$ cat config.mk
export PLATFORM = asap7
export DESIGN_NAME = rgb_pwm_sequencer
export DESIGN_NICKNAME = d
export VERILOG_FILES = /design/src/rtl/rgb_pwm_sequencer.sv
export SDC_FILE = /design/constraint.sdc
export NUM_CORES = 1
export LEC_CHECK = 0
export BUFFER_PORTS_ARGS = -buffer_cell BUFx3_ASAP7_75t_R
export CORE_ASPECT_RATIO = 0.75
export CORE_MARGIN = 1.5
export CORE_UTILIZATION = 60
export CORNER = BC
export DETAILED_ROUTE_END_ITERATION = 10
export PLACE_DENSITY_LB_ADDON = 0.15
export REMOVE_ABC_BUFFERS = 1
export SKIP_CTS_REPAIR_TIMING = 1
export SYNTH_ARGS = -nofsm -noshare
export SYNTH_HDL_FRONTEND = slang
export SYNTH_SLANG_ARGS = --single-unit
export TNS_END_PERCENT = 10
$ cat constraint.sdc
# times in ps, capacitances in fF
create_clock -name clk_20Mhz -period 1814 [get_ports clk_20Mhz]
set_input_delay 362.8 -clock clk_20Mhz [delete_from_list [all_inputs] [get_ports clk_20Mhz]]
set_output_delay 362.8 -clock clk_20Mhz [all_outputs]
set_load 2 [all_outputs]
$ cat src/rtl/rgb_pwm_sequencer.sv
// rgb_pwm_sequencer
//   Three-channel LED PWM generator feeding the RGB0PWM/RGB1PWM/RGB2PWM inputs
//   of the SB_RGBA_DRV. A shared free-running counter of PWM_BITS bits defines
//   the PWM period. Mode and duties are sampled into shadow registers only at
//   the period boundary, so an output never changes shape mid-period.
//   Modes: OFF (dark), SOLID (duty), BLINK (duty gated by a HALF-cycle phase),
//   BREATHE (duty scaled by a triangle envelope stepping every STEP_CYCLES).
//
// Ports
//   clk_20Mhz     in   system clock, rising edge
//   rst           in   asynchronous active-high reset
//   mode          in   2'b00 OFF, 2'b01 SOLID, 2'b10 BLINK, 2'b11 BREATHE
//   duty_red      in   red duty (0 = dark)
//   duty_green    in   green duty
//   duty_blue     in   blue duty
//   pwm_red       out  to RGB0PWM
//   pwm_green     out  to RGB1PWM
//   pwm_blue      out  to RGB2PWM
//   period_start  out  one-cycle pulse while the PWM counter reads 0
module rgb_pwm_sequencer #(
  parameter int CLK_HZ      = 20000000,
  parameter int BLINK_HZ    = 1,
  parameter int PWM_BITS    = 8,
  parameter int STEP_CYCLES = 4096
) (
  input  logic                clk_20Mhz,
  input  logic                rst,
  input  logic [1:0]          mode,
  input  logic [PWM_BITS-1:0] duty_red,
  input  logic [PWM_BITS-1:0] duty_green,
  input  logic [PWM_BITS-1:0] duty_blue,
  output logic                pwm_red,
  output logic                pwm_green,
  output logic                pwm_blue,
  output logic                period_start
);

  localparam int HALF_RAW = CLK_HZ / (2 * BLINK_HZ);
  localparam int HALF     = (HALF_RAW < 2) ? 2 : HALF_RAW;
  localparam int STEPS    = (STEP_CYCLES < 1) ? 1 : STEP_CYCLES;
  localparam int PRE_W    = $clog2(HALF);
  localparam int STEP_W   = (STEPS > 1) ? $clog2(STEPS) : 1;

  localparam logic [PWM_BITS-1:0] CNT_MAX  = {PWM_BITS{1'b1}};
  localparam logic [PWM_BITS-1:0] CNT_ONE  = PWM_BITS'(1);
  localparam logic [PRE_W-1:0]    PRE_MAX  = PRE_W'(HALF - 1);
  localparam logic [PRE_W-1:0]    PRE_ONE  = PRE_W'(1);
  localparam logic [STEP_W-1:0]   STEP_MAX = STEP_W'(STEPS - 1);
  localparam logic [STEP_W-1:0]   STEP_ONE = STEP_W'(1);

  typedef enum logic [1:0] {
    MODE_OFF     = 2'b00,
    MODE_SOLID   = 2'b01,
    MODE_BLINK   = 2'b10,
    MODE_BREATHE = 2'b11
  } mode_t;

  typedef enum logic {
    DIR_UP   = 1'b0,
    DIR_DOWN = 1'b1
  } dir_t;

  logic [PWM_BITS-1:0]       cnt_reg, cnt_next;
  mode_t                     mode_reg, mode_next;
  logic [2:0][PWM_BITS-1:0]  duty_reg, duty_next;
  logic [PRE_W-1:0]          pre_reg, pre_next;
  logic                      phase_reg, phase_next;
  logic [STEP_W-1:0]         step_reg, step_next;
  logic [PWM_BITS-1:0]       env_reg, env_next;
  dir_t                      dir_reg, dir_next;
  logic [2:0]                pwm_reg, pwm_next;
  logic                      period_start_reg, period_start_next;

  logic                      boundary;
  mode_t                     mode_in;
  logic [2:0][PWM_BITS-1:0]  duty_in;

  // Channel index 0 = red, 1 = green, 2 = blue.
  assign duty_in  = {duty_blue, duty_green, duty_red};
  assign mode_in  = mode_t'(mode);
  assign boundary = (cnt_reg == CNT_MAX);

  // Sequencing: counter, shadow registers, blink prescaler and envelope.
  always_comb begin
    cnt_next          = cnt_reg + CNT_ONE;
    period_start_next = boundary;
    mode_next         = mode_reg;
    duty_next         = duty_reg;
    pre_next          = '0;
    phase_next        = phase_reg;
    step_next         = '0;
    env_next          = env_reg;
    dir_next          = dir_reg;

    if (mode_reg == MODE_BLINK) begin
      if (pre_reg == PRE_MAX) begin
        phase_next = ~phase_reg;
      end else begin
        pre_next = pre_reg + PRE_ONE;
      end
    end

    if (mode_reg == MODE_BREATHE) begin
      if (step_reg == STEP_MAX) begin
        // Endpoints bounce immediately so each one lasts a single step.
        if (dir_reg == DIR_UP) begin
          if (env_reg == CNT_MAX) begin
            env_next = CNT_MAX - CNT_ONE;
            dir_next = DIR_DOWN;
          end else begin
            env_next = env_reg + CNT_ONE;
          end
        end else begin
          if (env_reg == '0) begin
            env_next = CNT_ONE;
            dir_next = DIR_UP;
          end else begin
            env_next = env_reg - CNT_ONE;
          end
        end
      end else begin
        step_next = step_reg + STEP_ONE;
      end
    end

    if (boundary) begin
      mode_next = mode_in;
      duty_next = duty_in;
      // A new mode restarts blink and breathe from a known phase;
      // re-latching the same mode lets them run on undisturbed.
      if (mode_in != mode_reg) begin
        pre_next   = '0;
        phase_next = 1'b1;
        step_next  = '0;
        env_next   = '0;
        dir_next   = DIR_UP;
      end
    end
  end

  // Per-channel effective duty and comparator.
  for (genvar gi = 0; gi < 3; gi++) begin : g_chan
    logic [PWM_BITS-1:0] eff_breathe;
    logic [PWM_BITS-1:0] eff;

    // Full 2N-bit product, upper half kept (truncating scale by env/2^N).
    assign eff_breathe = PWM_BITS'(({{PWM_BITS{1'b0}}, duty_reg[gi]} *
                                    {{PWM_BITS{1'b0}}, env_reg}) >> PWM_BITS);

    always_comb begin
      eff = '0;
      case (mode_reg)
        MODE_SOLID:   eff = duty_reg[gi];
        MODE_BLINK:   eff = phase_reg ? duty_reg[gi] : '0;
        MODE_BREATHE: eff = eff_breathe;
        default:      eff = '0;
      endcase
    end

    assign pwm_next[gi] = (cnt_reg < eff);
  end

  always_ff @(posedge clk_20Mhz or posedge rst) begin
    if (rst) begin
      cnt_reg          <= '0;
      mode_reg         <= MODE_OFF;
      duty_reg         <= '0;
      pre_reg          <= '0;
      phase_reg        <= 1'b1;
      step_reg         <= '0;
      env_reg          <= '0;
      dir_reg          <= DIR_UP;
      pwm_reg          <= '0;
      period_start_reg <= 1'b0;
    end else begin
      cnt_reg          <= cnt_next;
      mode_reg         <= mode_next;
      duty_reg         <= duty_next;
      pre_reg          <= pre_next;
      phase_reg        <= phase_next;
      step_reg         <= step_next;
      env_reg          <= env_next;
      dir_reg          <= dir_next;
      pwm_reg          <= pwm_next;
      period_start_reg <= period_start_next;
    end
  end

  assign pwm_red      = pwm_reg[0];
  assign pwm_green    = pwm_reg[1];
  assign pwm_blue     = pwm_reg[2];
  assign period_start = period_start_reg;

endmodule

$ cat asap7_excerpts/config.mk
# Some lines of asap7/config.mk
# A value set with ?= is a default, which the design's own settings replace.
export DONT_USE_CELLS          = *x1p*_ASAP7* *xp*_ASAP7*
export DONT_USE_CELLS          += SDF* ICG*
export IO_PLACER_H             ?= M4
export IO_PLACER_V             ?= M5
export PLACE_DENSITY ?= 0.60
export MIN_ROUTING_LAYER       ?= M2
export MIN_CLK_ROUTING_LAYER   ?= M4
export MAX_ROUTING_LAYER       ?= M7
$ cat asap7_excerpts/tech.lef
# Some lines of asap7/lef/asap7_tech_1x_201209.lef
LAYER M2
  TYPE ROUTING ;
  DIRECTION HORIZONTAL ;
  WIDTH 0.018 ;
  PITCH 0.045 0.036 ;
END M2
LAYER M3
  TYPE ROUTING ;
  DIRECTION VERTICAL ;
  PITCH 0.036 ;
  WIDTH 0.018 ;
END M3
LAYER M4
  TYPE ROUTING ;
  DIRECTION HORIZONTAL ;
  PITCH 0.048 ;
  WIDTH 0.024 ;
END M4
LAYER M5
  TYPE ROUTING ;
  DIRECTION VERTICAL ;
  PITCH 0.048 ;
  WIDTH 0.024 ;
END M5
LAYER M6
  TYPE ROUTING ;
  DIRECTION HORIZONTAL ;
  PITCH 0.064 ;
  WIDTH 0.032 ;
END M6
LAYER M7
  TYPE ROUTING ;
  DIRECTION VERTICAL ;
  PITCH 0.064 ;
  WIDTH 0.032 ;
  TYPE ROUTING ;
  DIRECTION VERTICAL ;
END M7
# Some lines of asap7/lef/asap7sc7p5t_28_R_1x_220121a.lef
SITE asap7sc7p5t
  CLASS CORE ;
  SIZE 0.054 BY 0.270 ;
END asap7sc7p5t
$ cat asap7_excerpts/setRC.tcl
# Some lines of asap7/setRC.tcl
# Resistance in kohm and capacitance in fF, per um of wire. Final timing uses extracted values instead.
set_layer_rc -layer M2 -resistance 4.62311E-02 -capacitance 1.84542E-01
set_layer_rc -layer M3 -resistance 3.63251E-02 -capacitance 1.53955E-01
set_layer_rc -layer M4 -resistance 2.03083E-02 -capacitance 1.89434E-01
set_layer_rc -layer M5 -resistance 1.93005E-02 -capacitance 1.71593E-01
set_layer_rc -layer M6 -resistance 1.18619E-02 -capacitance 1.76146E-01
set_layer_rc -layer M7 -resistance 1.25311E-02 -capacitance 1.47030E-01
set_wire_rc -signal -resistance 3.23151E-02 -capacitance 1.73323E-01
set_wire_rc -clock -resistance 5.13971E-02 -capacitance 1.44549E-01
$ cat asap7_excerpts/cells.lib
/* An excerpt, not the whole library; the values are those that the flow read. It holds, for a
   selection of cell families, the type with the most instances after synthesis of run 1. Some cells
   of the worst setup path after layout of run 1 are included. Some of that path's arcs have their
   delay table, with only the index points near the path's slews and loads. Where several tables fit
   an arc's edges, the slowest sets its delay; tables that set no delay on this path are left out.
   The other tables are samples, cut to their first index points. Units and nominal conditions, the
   same in each file, are given once. Everything else is left out. */
/* asap7/lib/NLDM/asap7sc7p5t_AO_RVT_FF_nldm_211120.lib.gz */
library (asap7sc7p5t_AO_RVT_FF_nldm_211120) {
  delay_model : table_lookup;
  capacitive_load_unit (1,ff);
  leakage_power_unit : "1pW";
  time_unit : "1ps";
  voltage_unit : "1V";
  input_threshold_pct_fall : 50;
  input_threshold_pct_rise : 50;
  nom_temperature : 0;
  nom_voltage : 0.77;
  output_threshold_pct_fall : 50;
  output_threshold_pct_rise : 50;
  slew_lower_threshold_pct_fall : 10;
  slew_lower_threshold_pct_rise : 10;
  slew_upper_threshold_pct_fall : 90;
  slew_upper_threshold_pct_rise : 90;
  operating_conditions (PVT_0P77V_0C) {
    process : 1;
    temperature : 0;
    voltage : 0.77;
  }
  lu_table_template (delay_template_7x7_x1) {
    variable_1 : input_net_transition;
    variable_2 : total_output_net_capacitance;
  }
  cell (AO21x1_ASAP7_75t_R) {
    area : 0.08748;
    pin (Y) {
      direction : output;
      function : "(A1 * A2) + (B)";
      timing () {
        related_pin : "B";
        timing_sense : positive_unate;
        timing_type : combinational;
        when : "(!A1 * A2)";
        cell_fall (delay_template_7x7_x1) {
          index_1 ("5, 10, 20");
          index_2 ("2.88, 5.76, 11.52");
          values ( \
            "20.9613, 27.8794, 41.2786", \
            "22.0666, 28.9953, 42.4014", \
            "24.1997, 31.1317, 44.5267" \
          );
        }
      }
    }
    pin (A1) {
      direction : input;
      capacitance : 0.620008;
    }
    pin (A2) {
      direction : input;
      capacitance : 0.634173;
    }
    pin (B) {
      direction : input;
      capacitance : 0.634463;
    }
  }
}
/* asap7/lib/NLDM/asap7sc7p5t_INVBUF_RVT_FF_nldm_220122.lib.gz */
library (asap7sc7p5t_INVBUF_RVT_FF_nldm_211120) {
  cell (INVx1_ASAP7_75t_R) {
    area : 0.04374;
    leakage_power () {
      value : 32.6162;
    }
    pin (Y) {
      direction : output;
      function : "!A";
    }
    pin (A) {
      direction : input;
      capacitance : 0.683716;
    }
  }
}
/* asap7/lib/NLDM/asap7sc7p5t_OA_RVT_FF_nldm_211120.lib.gz */
library (asap7sc7p5t_OA_RVT_FF_nldm_211120) {
  lu_table_template (delay_template_7x7_x1) {
    variable_1 : input_net_transition;
    variable_2 : total_output_net_capacitance;
  }
  cell (OA211x2_ASAP7_75t_R) {
    area : 0.11664;
    pin (Y) {
      direction : output;
      function : "(A1 * B * C) + (A2 * B * C)";
      timing () {
        related_pin : "B";
        timing_sense : positive_unate;
        timing_type : combinational;
        when : "(A1 * A2 * C)";
        cell_fall (delay_template_7x7_x1) {
          index_1 ("10, 20, 40");
          index_2 ("1.44, 2.88, 5.76");
          values ( \
            "27.1545, 30.0301, 34.6137", \
            "30.2822, 33.1619, 37.7473", \
            "37.2423, 40.0897, 44.6696" \
          );
        }
      }
    }
    pin (A1) {
      direction : input;
      capacitance : 0.541166;
    }
    pin (A2) {
      direction : input;
      capacitance : 0.570419;
    }
    pin (B) {
      direction : input;
      capacitance : 0.437017;
    }
    pin (C) {
      direction : input;
      capacitance : 0.447261;
    }
  }
}
/* asap7/lib/NLDM/asap7sc7p5t_SIMPLE_RVT_FF_nldm_211120.lib.gz */
library (asap7sc7p5t_SIMPLE_RVT_FF_nldm_250407) {
  lu_table_template (delay_template_7x7) {
    variable_1 : input_net_transition;
    variable_2 : total_output_net_capacitance;
  }
  power_lut_template (power_template_7x7) {
    variable_1 : input_transition_time;
    variable_2 : total_output_net_capacitance;
  }
  cell (FAx1_ASAP7_75t_R) {
    area : 0.20412;
    cell_leakage_power : 145.43;
    leakage_power () {
      value : 145.43;
    }
    pin (CON) {
      direction : output;
      function : "(!A * !B) + (!A * !CI) + (!B * !CI)";
      internal_power () {
        related_pin : "CI";
        rise_power (power_template_7x7) {
          index_1 ("5, 10");
          index_2 ("0.72, 1.44, 2.88");
          values ( \
            "0.563796, 0.567679, 0.570539", \
            "0.555499, 0.561588, 0.566847" \
          );
        }
      }
    }
    pin (SN) {
      direction : output;
      function : "(A * B * !CI) + (A * !B * CI) + (!A * B * CI) + (!A * !B * !CI)";
      timing () {
        related_pin : "B";
        timing_sense : non_unate;
        timing_type : combinational;
        cell_fall (delay_template_7x7) {
          index_1 ("10, 20");
          index_2 ("0.72, 1.44, 2.88, 5.76");
          values ( \
            "27.3898, 36.5802, 54.5155, 89.7752", \
            "30.2927, 39.5261, 57.5141, 92.8292" \
          );
        }
      }
    }
    pin (A) {
      direction : input;
      capacitance : 2.04328;
    }
    pin (B) {
      direction : input;
      capacitance : 2.24198;
    }
    pin (CI) {
      direction : input;
      capacitance : 1.65129;
    }
  }
  cell (NOR2x1_ASAP7_75t_R) {
    area : 0.08748;
    cell_leakage_power : 45.8729;
    leakage_power () {
      value : 45.8729;
    }
    pin (Y) {
      direction : output;
      function : "(!A * !B)";
    }
    pin (A) {
      direction : input;
      capacitance : 1.08944;
    }
    pin (B) {
      direction : input;
      capacitance : 1.10419;
    }
  }
  cell (OR3x1_ASAP7_75t_R) {
    area : 0.08748;
    pin (Y) {
      direction : output;
      function : "(A) + (B) + (C)";
      timing () {
        related_pin : "C";
        timing_sense : positive_unate;
        timing_type : combinational;
        cell_fall (delay_template_7x7) {
          index_1 ("5, 10, 20");
          index_2 ("0.72, 1.44, 2.88, 5.76");
          values ( \
            "19.7481, 22.3152, 26.5745, 33.9556", \
            "20.6325, 23.1986, 27.4568, 34.8433", \
            "22.3352, 24.8895, 29.1497, 36.5426" \
          );
        }
      }
    }
    pin (A) {
      direction : input;
      capacitance : 0.653695;
    }
    pin (B) {
      direction : input;
      capacitance : 0.613187;
    }
    pin (C) {
      direction : input;
      capacitance : 0.646268;
    }
  }
}
The excerpt's cells in the synthesized netlist of run 1
Cells by type
  NOR2x1: number 207, area 18.108 µm²
  INVx1: number 182, area 7.961 µm²
  FAx1: number 92, area 18.779 µm²
  OR3x1: number 72, area 6.299 µm²
  AO21x1: number 37, area 3.237 µm²
  OA211x2: number 24, area 2.799 µm²
  types not in the excerpt (34): number 690, area 99.800 µm²
  all cells: number 1304, area 156.983 µm²

Slew, load and delay along the final worst setup path of run 1
Extracted parasitics: loads include the wires, and delays are computed at the effective capacitance, not at the whole load.
Start of the path
  path type: reg2reg
  launch clock arrival: 50.5 ps
Arcs
  DFFASRHQNx1: timing arc CLK -> QN, edges rise -> rise, input wire delay 0.0 ps, slew at the input 23.2 ps, output load 0.79 fF, arc delay 42.1 ps
  BUFx3: timing arc A -> Y, edges rise -> rise, input wire delay 0.1 ps, slew at the input 13.6 ps, output load 43.38 fF, arc delay 39.1 ps
  NOR2x1: timing arc B -> Y, edges rise -> fall, input wire delay 23.8 ps, slew at the input 121.9 ps, output load 2.14 fF, arc delay 25.5 ps
  FAx1: timing arc A -> SN, edges fall -> fall, input wire delay 0.1 ps, slew at the input 32.9 ps, output load 2.22 fF, arc delay 52.2 ps
  XOR2x2: timing arc A -> Y, edges fall -> rise, input wire delay 0.1 ps, slew at the input 48.0 ps, output load 2.41 fF, arc delay 34.2 ps
  FAx1: timing arc B -> SN, edges rise -> fall, input wire delay 0.2 ps, slew at the input 12.5 ps, output load 2.31 fF, arc delay 47.9 ps
  FAx1: timing arc B -> CON, edges fall -> rise, input wire delay 0.1 ps, slew at the input 49.3 ps, output load 2.82 fF, arc delay 39.1 ps
  FAx1: timing arc CON -> SN, edges rise -> fall, input wire delay 0.0 ps, slew at the input 52.3 ps, output load 0.77 fF, arc delay 15.1 ps
  INVx1: timing arc A -> Y, edges fall -> rise, input wire delay 0.0 ps, slew at the input 25.4 ps, output load 2.91 fF, arc delay 17.5 ps
  AO211x2: timing arc A1 -> Y, edges rise -> rise, input wire delay 0.2 ps, slew at the input 23.0 ps, output load 2.37 fF, arc delay 27.4 ps
  OAI22x1: timing arc B1 -> Y, edges rise -> fall, input wire delay 0.1 ps, slew at the input 12.8 ps, output load 0.74 fF, arc delay 8.9 ps
  AO21x1: timing arc B -> Y, edges fall -> fall, input wire delay 0.1 ps, slew at the input 14.6 ps, output load 5.02 fF, arc delay 27.9 ps
  OA211x2: timing arc A1 -> Y, edges fall -> fall, input wire delay 0.6 ps, slew at the input 29.1 ps, output load 1.24 fF, arc delay 27.0 ps
  OA211x2: timing arc A1 -> Y, edges fall -> fall, input wire delay 0.1 ps, slew at the input 10.5 ps, output load 2.12 fF, arc delay 24.8 ps
  OA21x2: timing arc A1 -> Y, edges fall -> fall, input wire delay 0.1 ps, slew at the input 13.0 ps, output load 1.36 fF, arc delay 18.6 ps
  OA21x2: timing arc A2 -> Y, edges fall -> fall, input wire delay 0.1 ps, slew at the input 7.8 ps, output load 1.49 fF, arc delay 17.8 ps
  OR3x1: timing arc C -> Y, edges fall -> fall, input wire delay 0.0 ps, slew at the input 10.0 ps, output load 2.16 fF, arc delay 25.2 ps
  OA211x2: timing arc B -> Y, edges fall -> fall, input wire delay 0.1 ps, slew at the input 17.4 ps, output load 0.59 fF, arc delay 27.8 ps
  AO33x2: timing arc B3 -> Y, edges fall -> fall, input wire delay 0.0 ps, slew at the input 9.9 ps, output load 0.79 fF, arc delay 29.7 ps
  OR4x1: timing arc D -> Y, edges fall -> fall, input wire delay 0.1 ps, slew at the input 9.5 ps, output load 0.74 fF, arc delay 26.3 ps
End of the path
  arrival time: 650.7 ps
  data required time: 1862.5 ps
  slack: 1211.9 ps

==> results by group, run 1 <==
Outcome
  – Status: completed

Timing
  – Final worst slack: 1212 ps
  – Fmax: 1661 MHz
  – Min Tclk post-route: 602.1 ps
  – Final setup violating endpoints: 0
  – Setup Total Neg Slack: 0 ps
  – Final Hold Viols: 0
  – RSZ-0062 raised after global routing: no
  – Worst-Margin Slew: 177.7 ps
  – Worst Skew: 4.267 ps
  – Slew Viols, Final: 0
  – Normalized max-slew margin: 0.4446
  – Final period util: 0.3319

Clock tree
  – Clock-pin transition on the worst setup and hold timing paths: 23 ps
  – CTS Buf Count: 9
  – Worst skew pair latency: 52 ps
  – H-Tree Level Count: 3
  – CTS tree: built
  – Root buffer cell: BUFx4
  – CTS Buffer Depth: 2
  – Sink Count: 84

Die
  – Die Span Y: 17.01 um
  – Initial core utilization: 0.6119
  – Core ar.: 256.5 sq um
  – Die width: 21.68 um
  – IO Pins: 32
  – Die area: 368.7 sq um
  – Row count: 51

Routing
  – DR DRC count: 0
  – WL final: 2.960 mm
  – Wire per inst: 2.020 um
  – First drt pass iteration count: 4
  – Antenna-violating nets left: 0
  – Vias post-DR: 11050
  – Initial DRC count: 312
  – Drt via density: 7.541

Setup path
  – CP arrival: 651 ps
  – CP Class: reg -> reg
  – Startpoint types: flop
  – Largest fanout on the critical path: 35
  – CP Data Required Time: 1863 ps
  – CP Capture Type: flop

Cells and area
  – Nets: 1478
  – Ant. Diodes: 0
  – Most frequent cells in the layout: NOR2x1, INVx1, FAx1
  – Area growth from synthesis to layout: 4.374%
  – Fin util: 0.6387
  – Layout cell share with drive strength beyond 1: 0.2729
  – Final cell count without fillers: 1465
  – Commonest non-fill, non-tap cell in the layout: NOR2x1

Power and ir drop
  – Peak supply drop: 0.5006 mV
  – Final Power: 0.09491 mW
  – Sw Share: 0.3466
  – P_int: 0.06191 mW
  – Pwr/cell area: 579.2 nW/um^2
  – Sequential share of power: 0.403
  – NetSw: 0.03290 mW
  – Leak: 100.6 nW
  – Clock power frac: 0.542
  – Comb pwr share: 0.055

Yosys
  – Synthesized area: 157.0 sq um
  – Simple-Gate Fraction of Synth Area: 0.3043
  – Compound-Gate Fraction of Synth Area: 0.1471
  – Mapped Cells: 1304
  – Synth Flop Type: DFFASRHQNx1
  – XOR/XNOR Fraction of Synth Area: 0.1104
  – Post-synth top area share: 0.2028
  – Seq cells post-synth: 84
  – Synth Area per Inst: 0.1204 sq um
  – Cell variety after synth: 40
  – Yosys top cell by area: DFFASRHQNx1
  – Adder-Cell Fraction of Synth Area: 0.1472
  – Synth Warn #: 1
  – Sequential area share after synthesis: 0.2028
  – Top area cells in the synthesized netlist: DFFASRHQNx1, FAx1, NOR2x1, XNOR2x2, INVx1
  – Async S/R FF share, synth: 1.000
  – Largest family of logic cells by synthesized area: simple AND/OR/NAND/NOR gates

Place
  – Dpl ws: 1221 ps
  – Port Buffers: 31
  – Placed cells: 1449
  – GP Congestion: 0.5688
  – Post-DP HPWL: 2.176 mm

GRT
  – Remaining global-route overflow: 0
  – First-pass GRT wire length: 4.829 mm
  – Largest net degree at the start of global routing: 52
  – GRT Util Overall: 0.09863
  – Vias in the first global route: 9994

Job
  – Max_cap viols: 0

Min path
  – Hold Crit Class: reg -> reg
power groups by stage:
stage | Sequential, mW | Combinational [mW] | Clock [mW]
floorplan | 0.0396 | 0.00293 | 0
global placement | 0.0396 | 0.00518 | 0
detailed placement | 0.0396 | 0.00515 | 0
CTS | 0.0383 | 0.00516 | 0.0522
global route | 0.0383 | 0.00554 | 0.0546
finish | 0.0383 | 0.00519 | 0.0514
path summary, 6_finish.rpt:
path / startpoint / to / slack, ps / cells past startpoint
setup / recovery: env_reg[3] / pwm_reg[2] / 1212 / 18
hold / removal: step_reg[11] / step_reg[11] / 41 / 1
setup reg to reg: env_reg[3] / pwm_reg[2] / 1212 / 18
hold reg to reg: step_reg[11] / step_reg[11] / 41 / 1
max in group asynchronous: rst / duty_reg[15] / 1384 / 3
min in group asynchronous: rst / pre_reg[11] / 331 / 2
layout make-up:
cell class	instances	area (sq um)
clock buffers	11	1.385
clock inverters	5	1.196
fillers	1469	92.69
inverters	182	7.975
multi-input cells	957	111.3
flip-flops and latches	84	31.84
well taps	102	2.974
tie cells	84	3.674
repair buffers	40	3.499
cell usage after synthesis (11+ instances only):
cell type and instances:
OR2x2 47, OA21x2 52, AND2x2 28, XOR2x2 31, XNOR2x2 76, BUFx2 80, AND4x1 12, OA211x2 24
OR3x1 72, OAI21x1 20, AO221x1 11, NAND2x1 73, AO21x1 37, FAx1 92, INVx1 182, OR4x1 29
NOR2x1 207, MAJx2 33, AND3x1 48, DFFASRHQNx1 84
logic make-up after synthesis:
| group | after synthesis |
|---|---|
| buf+inv | 262 |
| other cells | 1 |
| simple gates | 532 |
| compound gates | 192 |
| xor+xnor | 108 |
| flops | 84 |
| fa+ha+maj | 125 |
critical path: stages (launching register included):
cell         delay (ps)
DFFASRHQNx1          42
BUFx3                39
NOR2x1               26
FAx1                 52
XOR2x2               34
FAx1                 48
FAx1                 54
INVx1                18
AO211x2              27
OAI22x1               9
AO21x1               28
OA211x2              27
OA211x2              25
OA21x2               19
OA21x2               18
OR3x1                25
OA211x2              28
AO33x2               30
OR4x1                26
through the flow:
| stage | instance area [sq um] | hold slack (ps) |
|---|---|---|
| after global routing | 163.9 | 43.46 |
| final | 163.9 | 41.22 |
| after global placement | 161.3 | 41.10 |
| after floorplan | 154.8 | 39.64 |
| after detailed placement | 161.3 | 41.53 |
| after CTS | 163.9 | 41.60 |
layer usage:
metal | wire [um] | track usage | part of all wire | vias to the layer above
M7 | 0 | 0 | 0 | -
M6 | 0 | 0 | 0 | 0
M5 | 41 | 0.01452 | 0.014 | 0
M4 | 325 | 0.02136 | 0.11 | 41
M3 | 1376 | 0.1865 | 0.46 | 712
M2 | 1217 | 0.2587 | 0.41 | 6246
M1 | - | - | - | 4049
Power figures use the tool's default switching activity.
==> run 2: changes to the inputs <==
--- a/config.mk
+++ b/config.mk
@@ -8,7 +8,7 @@
 export BUFFER_PORTS_ARGS = -buffer_cell BUFx3_ASAP7_75t_R
 export CORE_ASPECT_RATIO = 0.75
 export CORE_MARGIN = 1.5
-export CORE_UTILIZATION = 60
+export CORE_UTILIZATION = 58
 export CORNER = BC
 export DETAILED_ROUTE_END_ITERATION = 10
 export PLACE_DENSITY_LB_ADDON = 0.15
==> constraint.sdc (replaced) <==
# times in ps, capacitances in fF
create_clock -name clk_20Mhz -period 550 [get_ports clk_20Mhz]
set_input_delay 110 -clock clk_20Mhz [delete_from_list [all_inputs] [get_ports clk_20Mhz]]
set_output_delay 110 -clock clk_20Mhz [all_outputs]
set_load 2 [all_outputs]
==> run 2 against run 1 <==
Effect of this change: final cell count increased by 7.6%; worst setup slack got worse by 1200 ps; flip-flop and latch count unchanged.
==> results by group, run 2 (synthesis gave the netlist of run 1 again) <==
Outcome
  – Status: completed

Routing
  – Antenna-violating nets left: 0
  – Drt via density: 7.340
  – Vias post-DR: 11570
  – Initial DRC count: 276
  – First drt pass iteration count: 4
  – DR DRC count: 0
  – WL final: 3.207 mm
  – Wire per inst: 2.035 um

Clock tree
  – Worst skew pair latency: 52 ps
  – Sink Count: 84
  – H-Tree Level Count: 3
  – CTS Buf Count: 9
  – CTS tree: built
  – Clock-pin transition on the worst setup and hold timing paths: 25 ps
  – CTS Buffer Depth: 2
  – Root buffer cell: BUFx4

Setup path
  – CP Data Required Time: 598 ps
  – Critical-path cell list: BUFx3 -> BUFx3 -> NOR2x1 -> FAx1 -> INVx1 -> FAx1 -> INVx1 -> FAx1 -> INVx1 -> FAx1 -> XNOR2x2 -> NOR2x1 -> OA21x2 -> OA211x2 -> OA211x2 -> OA21x2 -> OA21x2 -> OR3x1 -> OA211x2 -> AO33x2 -> OR4x1
  – CP Class: reg -> reg
  – CP most frequent cell: FAx1
  – Largest stage delay on the critical path: 57 ps
  – CP arrival: 590 ps
  – CP Capture Type: flop
  – Largest fanout on the critical path: 5
  – Startpoint types: flop
  – Crit-path slowest cell: DFFASRHQNx1

Timing
  – Worst Skew: 4.602 ps
  – Worst-Margin Slew: 203.5 ps
  – Final period util: 0.9862
  – Final Hold Viols: 0
  – Normalized max-slew margin: 0.3642
  – Final worst slack: 7.585 ps
  – Final setup violating endpoints: 0
  – Fmax: 1844 MHz
  – Min Tclk post-route: 542.4 ps
  – RSZ-0062 raised after global routing: yes
  – Slew Viols, Final: 0

Place
  – GP Congestion: 0.5819
  – Post-DP HPWL: 2.472 mm
  – Port Buffers: 31
  – Dpl ws: -5.353 ps
  – Area post-placement: 167.1 sq um

Cells and area
  – Register area: 31.84 sq um
  – Ant. Diodes: 0
  – Layout cell share with drive strength beyond 1: 0.3288
  – Most frequent cells in the layout: NOR2x1, INVx1, BUFx3
  – Final Cell Area: 174.5 sq um
  – Nets: 1587
  – Fin util: 0.6559
  – Commonest non-fill, non-tap cell in the layout: NOR2x1
  – Area growth from synthesis to layout: 11.18%
  – Multi-input logic area: 111.4 sq um
  – Layout fillers: 1425

Power and ir drop
  – Sw Share: 0.3784
  – NetSw: 0.1115 mW
  – Comb pwr share: 0.058
  – Pwr/cell area: 1688 nW/um^2
  – Leak: 120.5 nW
  – Clock power frac: 0.514
  – Sequential share of power: 0.428
  – P_int: 0.1831 mW
  – Peak supply drop: 1.182 mV

Die
  – Die Span Y: 17.25 um
  – Core ar.: 266.1 sq um
  – Die width: 22.00 um
  – IO Pins: 32
  – Row count: 52
  – Die area: 379.4 sq um
  – Initial core utilization: 0.5899

Min path
  – Hold Crit Class: reg -> reg

GRT
  – GRT Util Overall: 0.1004
  – Remaining global-route overflow: 0
  – Vias in the first global route: 10100
  – Largest net degree at the start of global routing: 58
  – First-pass GRT wire length: 5.054 mm

Job
  – Max_cap viols: 0
run 2: cell count changes in the layout (fill, tap and decap cells not counted), moves of 2 or more:
cell    delta
BUFx6f    +16
BUFx4      +2
BUFx10     +2
NOR2x1     -2
BUFx12     -2
NOR2x2     +2
BUFx3     +87
run 2: path summary, 6_finish.rpt:
kind,from,end,slack (ps),cells after the start
min in group asynchronous,rst,pre_reg[2],92,2
min reg2reg,step_reg[11],step_reg[11],42,1
max,duty_reg[20],pwm_reg[2],8,21
min,step_reg[11],step_reg[11],42,1
max in group asynchronous,rst,env_reg[6],363,3
max reg2reg,duty_reg[20],pwm_reg[2],8,21
run 2: area by class of cell:
class | count | share of cell area
Sequential cell | 84 | 0.1824
Multi-Input combinational cell | 957 | 0.6385
Timing Repair Buffer | 149 | 0.08161
Tap cell | 104 | 0.01738
Clock inverter | 7 | 0.008103
Clock buffer | 9 | 0.005263
Tie cell | 84 | 0.02105
Inverter | 182 | 0.04569
run 2: critical path, delay by kind of cell, from the launching register on:
kind            cells  cell delay, ps
flops               1              57
simple gates        4              66
fa+ha+maj           4             135
xor+xnor            1              30
buf+inv             5              81
compound gates      7             165
run 2: power by group through the flow:
stage | clock, mW | sequential, mW | combinational (mW)
2_1_floorplan | 0 | 0.131 | 0.00946
3_5_place_dp | 0 | 0.131 | 0.0169
5_1_grt | 0.160 | 0.126 | 0.0183
3_3_place_gp | 0 | 0.131 | 0.0169
4_1_cts | 0.154 | 0.126 | 0.0169
6_report | 0.151 | 0.126 | 0.0171
run 2: metal layers:
metal | vias up | track usage | wire (um)
M1 | 4267 | - | -
M2 | 6479 | 0.2523 | 1206
M3 | 779 | 0.1939 | 1533
M4 | 43 | 0.03145 | 427
M5 | 0 | 0.01226 | 39
M6 | 0 | 0 | 0
M7 | - | 0 | 0
run 2: through the flow:
stage | total power [mW] | instances | hold slack (ps) | TNS, ps
global placement | 0.1476 | 1508 | 41.28 | -1.612
finish | 0.2947 | 1576 | 42.10 | 0
floorplan | 0.1402 | 1307 | 39.64 | -209.9
global route | 0.3046 | 1576 | 43.51 | -14.19
detailed placement | 0.1476 | 1508 | 41.63 | -8.965
CTS | 0.2968 | 1524 | 42.03 | -23.21
==> run 3: changes to the inputs <==
--- a/config.mk
+++ b/config.mk
@@ -5,10 +5,13 @@
 export SDC_FILE = /design/constraint.sdc
 export NUM_CORES = 1
 export LEC_CHECK = 0
+export ABC_AREA = 1
 export BUFFER_PORTS_ARGS = -buffer_cell BUFx3_ASAP7_75t_R
+export CELL_PAD_IN_SITES_DETAIL_PLACEMENT = 0
+export CELL_PAD_IN_SITES_GLOBAL_PLACEMENT = 1
 export CORE_ASPECT_RATIO = 0.75
 export CORE_MARGIN = 1.5
-export CORE_UTILIZATION = 58
+export CORE_UTILIZATION = 46
 export CORNER = BC
 export DETAILED_ROUTE_END_ITERATION = 10
 export PLACE_DENSITY_LB_ADDON = 0.15
==> run 3 against run 2 <==
Effect of this change: via count grew 1.2%; die area grew 30%; global-route usage shrank 1.3 points; worst setup slack gained 20 ps; total power grew 9.4%; combinational power is essentially flat; core utilization shrank 16 points; hold slack gained 5.6 ps; wire length grew 9.3%; critical path type unchanged; highest routed layer unchanged.
==> results by group, run 3 <==
Timing
  – Final setup violating endpoints: 0
  – Final worst slack: 27.14 ps
  – Final period util: 0.9506
  – Min Tclk post-route: 522.9 ps
  – Final Hold Viols: 0
  – Normalized max-slew margin: 0.2665
  – Worst Skew: 3.522 ps
  – RSZ-0062 raised after global routing: no
  – Worst-Margin Slew: 234.7 ps
  – Final hold slack: 47.67 ps
  – Setup Total Neg Slack: 0 ps
  – Slew Viols, Final: 0
  – Fmax: 1913 MHz

Setup path
  – Worst r2r dst: pwm_reg[1]
  – Critical path's top delay family: adder cells
  – CP Capture Type: flop
  – Largest fanout on the critical path: 9
  – Largest stage delay on the critical path: 65 ps
  – Startpoint types: flop
  – Worst R2R Start: env_reg[6]
  – Crit. path cell count: 22
  – CP Data Required Time: 579 ps
  – CP arrival: 552 ps
  – CP Class: reg -> reg
  – Buf/Inv on CP: 5
  – Critical-path cell list: BUFx3 -> NOR2x1 -> XOR2x2 -> XOR2x2 -> FAx1 -> INVx1 -> FAx1 -> INVx1 -> FAx1 -> XOR2x2 -> AND3x1 -> INVx1 -> OAI21x1 -> NAND2x1 -> NAND3x1 -> INVx1 -> NAND2x1 -> AOI21x1 -> XOR2x2 -> AOI21x1 -> OAI21x1 -> AOI21x1
  – FF-to-FF path depth: 22
  – R2R Setup Slk: 27 ps
  – Crit-path slowest cell: FAx1

Clock tree
  – CTS Buf Count: 9
  – H-Tree Level Count: 3
  – Root buffer cell: BUFx8
  – Clock-pin transition on the worst setup and hold timing paths: 15 ps
  – Worst skew pair latency: 44 ps
  – Sink Count: 84
  – CTS tree: built
  – CTS Buffer Depth: 2

Yosys
  – Async S/R FF share, synth: 1.000
  – Post-synth top area share: 0.1882
  – Mapped Cells: 1489
  – Seq cells post-synth: 84
  – Synth Warn #: 1
  – Most frequent cell after synthesis: INVx1
  – Synth Flop Type: DFFASRHQNx1
  – Yosys top cell by area: DFFASRHQNx1
  – Top area cells in the synthesized netlist: DFFASRHQNx1, NOR2x1, FAx1, XOR2x2, INVx1
  – Sequential area share after synthesis: 0.1882
  – Synthesized area: 169.2 sq um
  – Cell variety after synth: 43
  – Synth Area per Inst: 0.1136 sq um
  – Synth cell count leaders: INVx1, NOR2x1, XOR2x2

Routing
  – Antenna-violating nets left: 0
  – DR DRC count: 0
  – First drt pass iteration count: 3
  – Drt via density: 6.828
  – Wire per inst: 2.044 um
  – Vias post-DR: 11710
  – Initial DRC count: 247
  – WL final: 3.506 mm

GRT
  – Remaining global-route overflow: 0
  – Busiest grt layer: M2
  – M3 Resource Use GR: 0.1657
  – Vias in the first global route: 10880
  – First-pass GRT wire length: 5.607 mm
  – M2 GRT Util: 0.2304
  – M4 Usage GRT: 0.01623
  – Largest net degree at the start of global routing: 63
  – GRT Util Overall: 0.08725

Place
  – Post-DP HPWL: 2.824 mm
  – Port Buffers: 31
  – GP Congestion: 0.5678
  – Dpl ws: 31.06 ps

Die
  – Core ar.: 363.8 sq um
  – IO Pins: 32
  – Die width: 25.15 um
  – Initial core utilization: 0.4652
  – Die Span Y: 19.61 um
  – Row count: 61
  – Die area: 493.1 sq um

Min path
  – Source of the worst hold timing path: step_reg[2]
  – Hold EP: step_reg[2]
  – Worst Hold Path Cells: 1
  – Hold Crit Class: reg -> reg

Cells and area
  – Nets: 1708
  – Area growth from synthesis to layout: 6.023%
  – Layout cell share with drive strength beyond 1: 0.2222
  – Ant. Diodes: 0
  – Most frequent cells in the layout: INVx1, NOR2x1, XOR2x2
  – Commonest non-fill, non-tap cell in the layout: INVx1

Power and ir drop
  – Sequential share of power: 0.398
  – Peak supply drop: 1.158 mV
  – Clock power frac: 0.549
  – Pwr/cell area: 1797 nW/um^2
  – Final Power: 0.3223 mW
  – P_int: 0.2179 mW
  – Leak: 116.3 nW
  – Comb pwr share: 0.054
  – Sw Share: 0.3236
  – NetSw: 0.1043 mW

Outcome
  – Status: completed

Job
  – Max_cap viols: 0
-- run 3: metal layers --
layer / share of wire / wire length (um)
M2: 0.46 / 1596
M3: 0.46 / 1622
M4: 0.067 / 234
M5: 0.015 / 52
M6: 0 / 0
M7: 0 / 0
-- run 3: cells by family after synthesis --
| logic type | count (synthesis) | synth area share |
|---|---|---|
| buffers and inverters | 367 | 0.1136 |
| xor gates and xnor gates | 124 | 0.1180 |
| and+or+nand+nor | 567 | 0.3031 |
| other | 1 | 0.0002585 |
| DFF | 84 | 0.1882 |
| adders and majority gates | 98 | 0.1156 |
| AOI/OAI and AO/OA | 248 | 0.1611 |
-- run 3: cell type report --
class                      count  area (sq um)
sequential                    84         31.84
fill                        2064         184.4
clock buffer                  11         1.720
tap                          122         3.558
timing repair buffer          76         6.998
multi-input combinational   1037         118.1
tie                           84         3.674
inverter                     296         13.09
clock inverter                 5        0.4228
-- run 3: power groups by stage --
stage / Combinational, mW / Clock [mW] / Sequential [mW]
global route: 0.0184 / 0.187 / 0.128
floorplan: 0.00950 / 0 / 0.132
finish: 0.0173 / 0.177 / 0.128
global placement: 0.0171 / 0 / 0.132
CTS: 0.0171 / 0.180 / 0.128
detailed placement: 0.0171 / 0 / 0.132
-- run 3: worst max path at each step --
stage                            end       start
final                     pwm_reg[1]  env_reg[6]
after global routing      pwm_reg[1]  env_reg[6]
after CTS                 pwm_reg[1]  env_reg[6]
after detailed placement  pwm_reg[1]  env_reg[6]
after global placement    pwm_reg[1]  env_reg[6]
after floorplan           pwm_reg[1]  env_reg[2]
-- run 3: metrics by stage --
stage | std cells | instance area [sq um] | util
finish | 1715 | 179.4 | 0.4932
global route | 1715 | 179.4 | 0.4932
detailed placement | 1699 | 177.3 | 0.4873
global placement | 1699 | 177.3 | 0.4873
CTS | 1715 | 179.4 | 0.4932
floorplan | 1501 | 166.7 | -
